$ cat src/rtl/if_stage.sv
// Instruction fetch: PC, single-outstanding imem handshake, 2-entry queue to decode.
// Response-to-decode latency 1 cycle; decode stall holds the head and fetch idles when the queue is full.
module if_stage #(
   parameter logic [31:0] RESET_PC  = 32'h0000_0000,
   parameter logic [31:0] NOP_INSTR = 32'h0000_0013
) (
   input  logic        clk,
   input  logic        reset,
   input  logic        stall,
   input  logic        redirect_valid,
   input  logic [31:0] redirect_pc,
   output logic        imem_req,
   output logic [31:0] imem_addr,
   input  logic        imem_rvalid,
   input  logic [31:0] imem_rdata,
   output logic [31:0] instruction,
   output logic [31:0] pc_out,
   output logic        instr_valid
);

   typedef enum logic [1:0] {IDLE, FETCH, WAIT, DRAIN} state_t;

   typedef struct packed {
      logic [31:0] pc;
      logic [31:0] instr;
   } entry_t;

   state_t      state, state_nx;
   logic [31:0] fetch_pc;
   logic [31:0] req_pc;
   entry_t      q_mem [0:1];
   logic        rd_ptr, wr_ptr;
   logic [1:0]  count, count_nx;
   logic        push, pop;
   logic [31:0] redirect_aligned;
   logic        unused_bits;

   assign redirect_aligned = {redirect_pc[31:2], 2'b00};
   assign unused_bits      = ^redirect_pc[1:0];

   assign instr_valid = (count != 2'd0);
   assign pop         = instr_valid & ~stall & ~redirect_valid;
   // A response landing in a redirect cycle belongs to the old path and is dropped.
   assign push        = (state == WAIT) & imem_rvalid & ~redirect_valid;

   assign imem_req    = (state == FETCH);
   assign imem_addr   = fetch_pc;
   assign instruction = instr_valid ? q_mem[rd_ptr].instr : NOP_INSTR;
   assign pc_out      = instr_valid ? q_mem[rd_ptr].pc    : fetch_pc;

   always_comb begin
      count_nx = count;
      if (redirect_valid)
         count_nx = 2'd0;
      else
         count_nx = count + {1'b0, push} - {1'b0, pop};
   end

   always_comb begin
      state_nx = state;
      case (state)
         IDLE:    if (redirect_valid || count < 2'd2) state_nx = FETCH;
         FETCH:   state_nx = redirect_valid ? DRAIN : WAIT;
         WAIT: begin
            if (imem_rvalid)
               state_nx = (redirect_valid || count_nx < 2'd2) ? FETCH : IDLE;
            else if (redirect_valid)
               state_nx = DRAIN;
         end
         DRAIN:   if (imem_rvalid) state_nx = FETCH;
         default: state_nx = IDLE;
      endcase
   end

   always_ff @(posedge clk) begin
      if (!reset) begin
         state    <= IDLE;
         fetch_pc <= RESET_PC;
         req_pc   <= RESET_PC;
         count    <= 2'd0;
         rd_ptr   <= 1'b0;
         wr_ptr   <= 1'b0;
      end else begin
         state <= state_nx;
         count <= count_nx;
         if (state == FETCH)
            req_pc <= fetch_pc;
         if (redirect_valid) begin
            fetch_pc <= redirect_aligned;
            rd_ptr   <= 1'b0;
            wr_ptr   <= 1'b0;
         end else begin
            if (state == FETCH) fetch_pc <= fetch_pc + 32'd4;
            if (push)           wr_ptr   <= ~wr_ptr;
            if (pop)            rd_ptr   <= ~rd_ptr;
         end
      end
   end

   // Payload needs no reset: it is only visible while count is non-zero.
   always_ff @(posedge clk) begin
      if (reset && push)
         q_mem[wr_ptr] <= '{pc: req_pc, instr: imem_rdata};
   end

endmodule

$ cat config.mk
export PLATFORM = asap7
export DESIGN_NAME = if_stage
export DESIGN_NICKNAME = d
export VERILOG_FILES = /design/src/rtl/if_stage.sv
export SDC_FILE = /design/constraint.sdc
export NUM_CORES = 1
export LEC_CHECK = 0
export ABC_AREA = 1
export BUFFER_PORTS_ARGS = -buffer_cell BUFx2_ASAP7_75t_R
export CORE_MARGIN = 0.75
export CORE_UTILIZATION = 45
export CORNER = TC
export CTS_CLUSTER_DIAMETER = 8
export DETAILED_ROUTE_END_ITERATION = 16
export PLACE_DENSITY_LB_ADDON = 0.05
export SLEW_MARGIN = 30
export SYNTH_ARGS = -nofsm -noshare
export SYNTH_HDL_FRONTEND = slang
export SYNTH_SLANG_ARGS = --single-unit
$ cat constraint.sdc
# times in ps, capacitances in fF
create_clock -name clk -period 690 [get_ports clk]
set_clock_uncertainty 15 [all_clocks]
set_input_delay 172.5 -clock clk [delete_from_list [all_inputs] [get_ports clk]]
set_output_delay 172.5 -clock clk [all_outputs]
set_load 1 [all_outputs]
==> results of run 1 <==
==> cell families (layout without fill, tap and decap cells) <==
group                  count (synthesis)  after routing  share of synthesized area [%]
AO/OA/AOI/OAI                        409            409                          31.56
flip-flops                           191            191                          41.05
XOR/XNOR                               5              5                         0.5911
AND/OR/NAND/NOR                      264            264                          18.37
buffers and inverters                185            312                          8.393
other                                  1              4                        0.03224
==> through the flow <==
step                instance area (um^2)  total power, mW  util [%]  setup WS, ps  cells
floorplan                          135.8           0.6249         -         267.6   1058
global placement                   145.9           0.6531     48.71         186.3   1281
detailed placement                 145.9           0.6533     48.71         191.1   1281
CTS                                151.9           0.9234     50.70         127.6   1312
global route                       152.3           0.9450     50.84         112.9   1313
finish                             152.3           0.9185     50.84         129.4   1313
==> per-layer routing <==
layer  vias up  global-route usage (%)  share of wire [%]  wire [um]
M7           -                       0                  0          0
M6           0                       0                  0          0
M5           2                   2.265                2.7         75
M4          98                   2.637                6.6        185
M3         391                   18.47                 46       1302
M2        5060                   23.53                 44       1251
M1        3733                       -                  -          -
==> cell usage after synthesis, drive strengths merged <==
| master | count |
|---|---|
| AND2 | 10 |
| AND3 | 15 |
| AND4 | 1 |
| AO21 | 167 |
| AO22 | 7 |
| AO221 | 1 |
| AO32 | 1 |
| AOI21 | 59 |
| AOI211 | 1 |
| AOI22 | 17 |
| BUF | 77 |
| DFFHQN | 191 |
| INV | 108 |
| NAND2 | 61 |
| NAND3 | 10 |
| NOR2 | 155 |
| NOR3 | 2 |
| OA21 | 108 |
| OA211 | 4 |
| OA22 | 30 |
| OAI21 | 14 |
| OR2 | 1 |
| OR3 | 6 |
| OR4 | 3 |
| TIELO | 1 |
| XNOR2 | 1 |
| XOR2 | 4 |
==> final cells by class <==
type	count	area (um^2)	area share [%]
multi-input cells	678	68.54	45.01
flip-flops and latches	191	55.71	36.58
repair buffers	173	13.33	8.751
inverters	108	4.855	3.188
clock buffers	24	4.811	3.159
well taps	128	3.732	2.451
clock inverters	7	1.137	0.7468
tie cells	4	0.1750	0.1149
==> power by group through the flow <==
stage	Clock, mW	Combinational, mW	Sequential [mW]
4_1_cts	0.281	0.172	0.471
3_3_place_gp	0	0.170	0.483
2_1_floorplan	0	0.146	0.479
3_5_place_dp	0	0.170	0.483
5_1_grt	0.291	0.181	0.474
6_report	0.277	0.171	0.470
==> layout by cell type (no fill, tap or decap), drive strengths merged, types with 3 or more instances in the layout <==
master / Yosys / layout
AND2: 10 / 10
AND3: 15 / 15
AO21: 167 / 167
AO22: 7 / 7
AOI21: 59 / 59
AOI22: 17 / 17
BUF: 77 / 197
DFFHQN: 191 / 191
INV: 108 / 113
NAND2: 61 / 61
NAND3: 10 / 10
NOR2: 155 / 155
OA21: 108 / 108
OA211: 4 / 4
OA22: 30 / 30
OAI21: 14 / 14
OR3: 6 / 6
OR4: 3 / 3
TIELO: 1 / 4
XOR2: 4 / 4
==> worst paths after layout <==
path	end	slack (ps)	from
setup / recovery	pc_out[20]	129	flip-flop
hold / removal	flip-flop	45	rd_ptr$_SDFFE_PP0P_
setup reg to reg	imem_addr[31]$_SDFFE_PN0P_	287	state[1]$_SDFFE_PN0P_
hold reg to reg	flip-flop	45	rd_ptr$_SDFFE_PP0P_
==> critical path: stages, from the launching register on <==
cell and delay, ps:
DFFHQNx2 65, INVx3 74, BUFx6f 56, AO21x1 31, OA22x2 22, BUFx2 18
==> registers in the layout, indices dropped and copies added (netlist names), named ones only <==
register   count
count          2
imem_addr     30
q_mem        124
rd_ptr         1
req_pc        30
state          2
wr_ptr         1
==> impl_metrics.ini, run 1 <==
[run_status]
outcome = finished clean

[floorplan]
die_h_um = 18.86
chipWidth_um = 18.86
core.rowCount = 64
ios = 167
die-area_um2 = 355.8
initial_core_util_pct = 45.29
coreArea_um2 = 299.5

[clocking]
clock_latency_ps = 88
numCtsBuffers = 17
cts_tree = done
cts.sinks = 191
cts-resized-gates = 0
cts-root-buf = BUFx4
cts_buffer_depth = 2
clk_pin_slew_ps = 18
h-tree-depth = 4
cts_setup_buffers = 0
ctsHoldBuffers = 0

[timing]
fin_crit_ps = 560.6
hold_slack_ps = 45.08
max_freq_mhz = 1784
hold_viol = 0
setup_viol = 0
tns_ps = 0
drv_slew = 0
rsz0062_at_grt = false
fin_crit_sh_pct = 81.25
relSlewSlack_pct = 44.68
tightest_slew_ps = 177.0

[logic_synthesis]
yosys.area.top_type = DFFHQNx1
synth_area_leaders = DFFHQNx1 41%, AO21x1 11%, NOR2x1 9.7%
ys_ff_latch = 191
syn_avg_cell_area_um2 = 0.1286
seq_area_frac_synth_pct = 41.05
yosysTopAreaCellShare_pct = 41.05
yosys.cell_types.count = 36
netlist_instances = 1055
synth_warnings = 1
mappedNetlistArea_um2 = 135.7

[final_layout]
nets = 1242
filler_cell_count = 1665
antenna_cells = 0
syn2layout_area_growth_pct = 12.25
layout-drive-gt1-share_pct = 32.32

[power_and_ir_drop]
clock_power_share_pct = 30.2
powerDensity_nw_per_um2 = 6031
ir_drop_mv = 1.675
p_int_uw = 670.4
switching_share_pct = 27.00
combPwrFrac_pct = 18.6
seqPwrFrac_pct = 51.2
p_leak_nw = 136.2
p_switching_uw = 248.0

[worst_setup_path]
worst-setup-path-type = flip-flop to output pin
worst_setup_path_start_kind = flip-flop
critical_path_arrival_ps = 373
cp_data_required_time_ps = 502
crit_path_end_kind = output pin
crit_path_max_fanout = 53
reg2reg_depth = 6

[routing]
drt-initial-drc-count = 188
drc = 0
drt_pass1_iterations = 3
via_count = 9284
vias_per_cell = 7.071
ant_nets = 0
wire_per_inst_um = 2.144
routed_wl_um = 2815

[grt]
grt_use_total_pct = 9.616
grt_max_degree = 99
grt_pass1_wl_um = 4413
grt_overflow = 0
grt_pass1_vias = 8699

[run]
cap_violations = 0

[placed_design]
dp_hpwl_um = 1765
portBuffers = 160
place.gp.congestion = 0.5369

[worst_hold_path]
whs_path_depth = 1
min_path_type = flip-flop to flip-flop
Note: power is estimated with default switching activity, not from simulation.
==> inputs of run 2 (changes only) <==
==> constraint.sdc (replaced) <==
# times in ps, capacitances in fF
create_clock -name clk -period 560 [get_ports clk]
set_clock_uncertainty 15 [all_clocks]
set_input_delay 140 -clock clk [delete_from_list [all_inputs] [get_ports clk]]
set_output_delay 140 -clock clk [all_outputs]
set_load 1 [all_outputs]
==> run 2 against run 1 <==
Against the previous run:
- sequential power up 23%
- critical path depth up 1
- die area unchanged
- final cell count up 0.30%
- global-route usage up 0.070 points
- clock-buffer cell count down 1
- combinational power up 23%
- first-iteration DRC count down 22%
- worst setup slack worse by 94 ps
- register-to-register slack worse by 120 ps
- critical path type unchanged
==> impl_metrics.ini, run 2 (synthesized netlist as in run 1, its figures left out) <==
[worst_setup_path]
reg2reg_slack_ps = 165
worst_setup_path_start_kind = flip-flop
reg2reg_depth = 7
crit_path_end_kind = output pin
crit_path_max_fanout = 28
worst-setup-path-type = flip-flop to output pin
critical_path_arrival_ps = 369
r2r-start = state[1]$_SDFFE_PN0P_
cp_data_required_time_ps = 405
reg2reg_to = imem_addr[18]$_SDFFE_PN0P_

[grt]
grt_use_total_pct = 9.686
grt_pass1_vias = 8818
grt_pass1_wl_um = 4449
grt_overflow = 0
grt_max_degree = 99

[timing]
relSlewSlack_pct = 40.27
tightest_slew_ps = 191.1
rsz0062_at_grt = false
setup_viol = 0
hold_viol = 0
max_freq_mhz = 1908
fin_crit_ps = 524.2
tns_ps = 0
hold_slack_ps = 41.32
drv_slew = 0
fin_crit_sh_pct = 93.61

[floorplan]
die-area_um2 = 355.8
die_h_um = 18.86
ios = 167
initial_core_util_pct = 45.29
chipWidth_um = 18.86
coreArea_um2 = 299.5
core.rowCount = 64

[placed_design]
dp_hpwl_um = 1832
place.gp.congestion = 0.5374
dpl-instance-area_um2 = 146.2
portBuffers = 160

[clocking]
ctsHoldBuffers = 0
cts.sinks = 191
cts-root-buf = BUFx4
cts_buffer_depth = 2
cts_tree = done
h-tree-depth = 4
numCtsBuffers = 17
clk_pin_slew_ps = 17
cts-resized-gates = 0
clock_latency_ps = 87
cts_setup_buffers = 0

[routing]
drt-initial-drc-count = 147
wire_per_inst_um = 2.150
drt_pass1_iterations = 3
drc = 0
routed_wl_um = 2832
ant_nets = 0
via_count = 9276
vias_per_cell = 7.043

[power_and_ir_drop]
powerDensity_nw_per_um2 = 7358
ir_drop_mv = 2.207
p_leak_nw = 136.3

[final_layout]
utilization_pct = 50.73
largest_register = q_mem
multi_input_area_um2 = 68.54
final_area_um2 = 152.0
syn2layout_area_growth_pct = 12.00
largest_register_ffs = 124
layout.area.seq_um2 = 55.71
antenna_cells = 0
final_common_cell = DFFHQNx1
layout-drive-gt1-share_pct = 32.55
nets = 1246
layout_common_cells = 190 x DFFHQNx1, 167 x AO21x1, 161 x BUFx2, 150 x NOR2x1, 108 x OA21x2
filler_cell_count = 1676

[worst_hold_path]
min_path_type = flip-flop to flip-flop
whs_path_depth = 1
hold_start = rd_ptr$_SDFFE_PP0P_

[run_status]
outcome = finished clean

[run]
cap_violations = 0
[run 2: how the worst max path moves through the flow]
stage	start	endpoint	slack [ps]	cells after the start
floorplan	count[0]$_SDFF_PP0_	instruction[24]	170	6
finish	count[0]$_SDFF_PP0_	pc_out[30]	36	6
detailed placement	reset	q_mem[0][25]$_DFFE_PP_	86	7
global placement	reset	q_mem[0][30]$_DFFE_PP_	90	7
global route	count[0]$_SDFF_PP0_	pc_out[11]	15	6
CTS	count[0]$_SDFF_PP0_	pc_out[30]	27	6
[run 2: area by class of cell]
cell class	count	share of cell area [%]
clock buffers	23	2.917
clock inverters	8	0.5565
inverters	108	3.186
multi-input cells	678	45.11
flip-flops and latches	191	36.66
well taps	128	2.456
tie cells	4	0.1151
repair buffers	177	9.000
[run 2: where the power goes]
part / internal [mW] / leakage, nW / switching [mW]
registers: 0.521 / 42.7 / 0.0586
clock network: 0.171 / 7.61 / 0.157
logic: 0.120 / 86.0 / 0.0905
total: 0.812 / 136 / 0.306
[run 2: through the flow]
step / setup WS [ps] / instances / power, mW
2_1_floorplan: 170.1 / 1058 / 0.7700
5_1_grt: 14.66 / 1317 / 1.150
6_report: 35.79 / 1317 / 1.118
3_3_place_gp: 89.62 / 1285 / 0.8054
3_5_place_dp: 85.91 / 1285 / 0.8055
4_1_cts: 27.49 / 1316 / 1.124
[run 2: metal layers]
metal,routed length [um],global-route usage [%]
M2,1223,23.22
M3,1344,19.05
M4,198,2.746
M5,66,2.140
M6,0,0
M7,0,0
[run 2: critical path, stage by stage, from the launching register on]
cell and delay [ps]:
DFFHQNx1 74, NAND2x2 25, INVx2 49, BUFx3 54
AO21x1 28, OA22x2 24, BUFx2 21
==> inputs of run 3 (changes only) <==
--- a/config.mk
+++ b/config.mk
@@ -10,6 +10,7 @@
 export CORE_MARGIN = 0.75
 export CORE_UTILIZATION = 45
 export CORNER = TC
+export CTS_BUF_LIST = BUFx8_ASAP7_75t_R BUFx16f_ASAP7_75t_R
 export CTS_CLUSTER_DIAMETER = 8
 export DETAILED_ROUTE_END_ITERATION = 16
 export PLACE_DENSITY_LB_ADDON = 0.05
==> run 3 against run 2 <==
Against the previous run:
- sequential share of layout area decreased by 0.43 points
- global-route usage rose by 0.062 points
- register-to-register slack worse by 2 ps
- power increased by 8.0%
- hold slack improved by 1.9 ps
- first-iteration DRC count grew 15%
- flip-flop and latch count unchanged
- clock power up 27%
- final cell count unchanged
- via count shrank 0.23%
- combinational power about the same
- worst setup slack better by 6.1 ps
==> impl_metrics.ini, run 3 (synthesized netlist as in run 1, its figures left out) <==
[floorplan]
chipWidth_um = 18.86
die-area_um2 = 355.8
die_h_um = 18.86
initial_core_util_pct = 45.29
coreArea_um2 = 299.5
ios = 167
core.rowCount = 64

[placed_design]
portBuffers = 160
dp_hpwl_um = 1832
place.gp.congestion = 0.5374

[routing]
ant_nets = 0
wire_per_inst_um = 2.152
drc = 0
routed_wl_um = 2834
vias_per_cell = 7.027
via_count = 9255
drt_pass1_iterations = 3
drt-initial-drc-count = 169

[worst_setup_path]
worst_setup_path_start_kind = flip-flop
reg2reg_to = imem_addr[18]$_SDFFE_PN0P_
worst-setup-path-type = flip-flop to output pin
cp_data_required_time_ps = 405
crit_start = count[0]$_SDFF_PP0_
crit_path_max_fanout = 28
critical_path_arrival_ps = 363
reg2reg_slack_ps = 162
r2r-start = state[1]$_SDFFE_PN0P_
crit_path_end = pc_out[10]
reg2reg_depth = 7
crit_path_end_kind = output pin

[timing]
tns_ps = 0
rsz0062_at_grt = false
drv_slew = 0
relSlewSlack_pct = 40.01
setup_viol = 0
fin_crit_sh_pct = 92.52
max_freq_mhz = 1930
tightest_slew_ps = 192.0
hold_viol = 0
fin_crit_ps = 518.1

[run]
cap_violations = 0

[final_layout]
final_common_cell = DFFHQNx1
syn2layout_area_growth_pct = 13.35
nets = 1246
layout_common_cells = 190 x DFFHQNx1, 167 x AO21x1, 160 x BUFx2, 150 x NOR2x1, 108 x OA21x2
antenna_cells = 0
layout-drive-gt1-share_pct = 32.46
largest_register_ffs = 124
utilization_pct = 51.34
largest_register = q_mem

[power_and_ir_drop]
switching_share_pct = 26.63
p_total_mw = 1.207
p_int_uw = 885.6
powerDensity_nw_per_um2 = 7850
p_switching_uw = 321.4
combPwrFrac_pct = 17.5
clock_power_share_pct = 34.3
ir_drop_mv = 3.050
seqPwrFrac_pct = 48.3
p_leak_nw = 139.5

[grt]
grt_pass1_vias = 8834
grt_use_m4_pct = 2.778
grt_util_m3_pct = 19.04
top_usage_layer = M2
grt_max_degree = 99
grt_pass1_wl_um = 4460
grt_use_total_pct = 9.748
grt_overflow = 0
m2_usage_pct = 23.28

[clocking]
cts-resized-gates = 0
cts.sinks = 191
cts_buffer_depth = 2
numCtsBuffers = 17
cts-root-buf = BUFx8
clk_pin_slew_ps = 14
cts_tree = done
clock_latency_ps = 80
h-tree-depth = 4
cts_setup_buffers = 0
ctsHoldBuffers = 0

[run_status]
outcome = finished clean

[worst_hold_path]
min_path_type = flip-flop to flip-flop
==> run 3: cell type report <==
class / count / area, um^2
clock inverter: 10 / 0.9477
clock buffer: 21 / 6.153
timing repair buffer: 177 / 13.68
sequential: 191 / 55.71
tie: 4 / 0.1750
multi-input combinational: 678 / 68.54
tap: 128 / 3.732
fill: 1666 / 145.8
inverter: 108 / 4.841
==> run 3: metal layers <==
metal / wire length [um] / vias up / share of wire [%]
M1: - / 3741 / -
M2: 1227 / 5045 / 43
M3: 1341 / 363 / 47
M4: 192 / 104 / 6.8
M5: 71 / 2 / 2.5
M6: 0 / 0 / 0
M7: 0 / - / 0
==> run 3: power groups by stage <==
stage | Sequential, mW | Combinational (mW) | Clock (mW)
floorplan | 0.591 | 0.179 | 0
global placement | 0.595 | 0.210 | 0
detailed placement | 0.595 | 0.210 | 0
CTS | 0.583 | 0.212 | 0.419
global route | 0.587 | 0.224 | 0.430
finish | 0.583 | 0.211 | 0.414
==> run 3: how the worst min path moves through the flow <==
stage,startpoint,to,cells after the start
3_5_place_dp,rd_ptr$_SDFFE_PP0P_,flip-flop,1
3_3_place_gp,rd_ptr$_SDFFE_PP0P_,flip-flop,1
4_1_cts,rd_ptr$_SDFFE_PP0P_,flip-flop,1
5_1_grt,rd_ptr$_SDFFE_PP0P_,flip-flop,1
2_1_floorplan,wr_ptr$_SDFFE_PP0P_,wr_ptr$_SDFFE_PP0P_,1
6_report,rd_ptr$_SDFFE_PP0P_,flip-flop,1
==> run 3: through the flow <==
stage | area, um^2 | instances | hold WS, ps | worst slack (ps)
global route | 153.8 | 1317 | 46.82 | 24.80
global placement | 146.2 | 1285 | 42.27 | 89.62
CTS | 153.3 | 1316 | 43.76 | 34.90
finish | 153.8 | 1317 | 43.19 | 41.90
floorplan | 135.8 | 1058 | 44.93 | 170.1
detailed placement | 146.2 | 1285 | 42.52 | 85.91
==> run 3: worst max-delay path, stage by stage, from the launching register on <==
cell,delay (ps)
DFFHQNx1,73
NAND2x2,25
INVx2,49
BUFx3,55
AO21x1,30
OA22x2,25
BUFx2,20
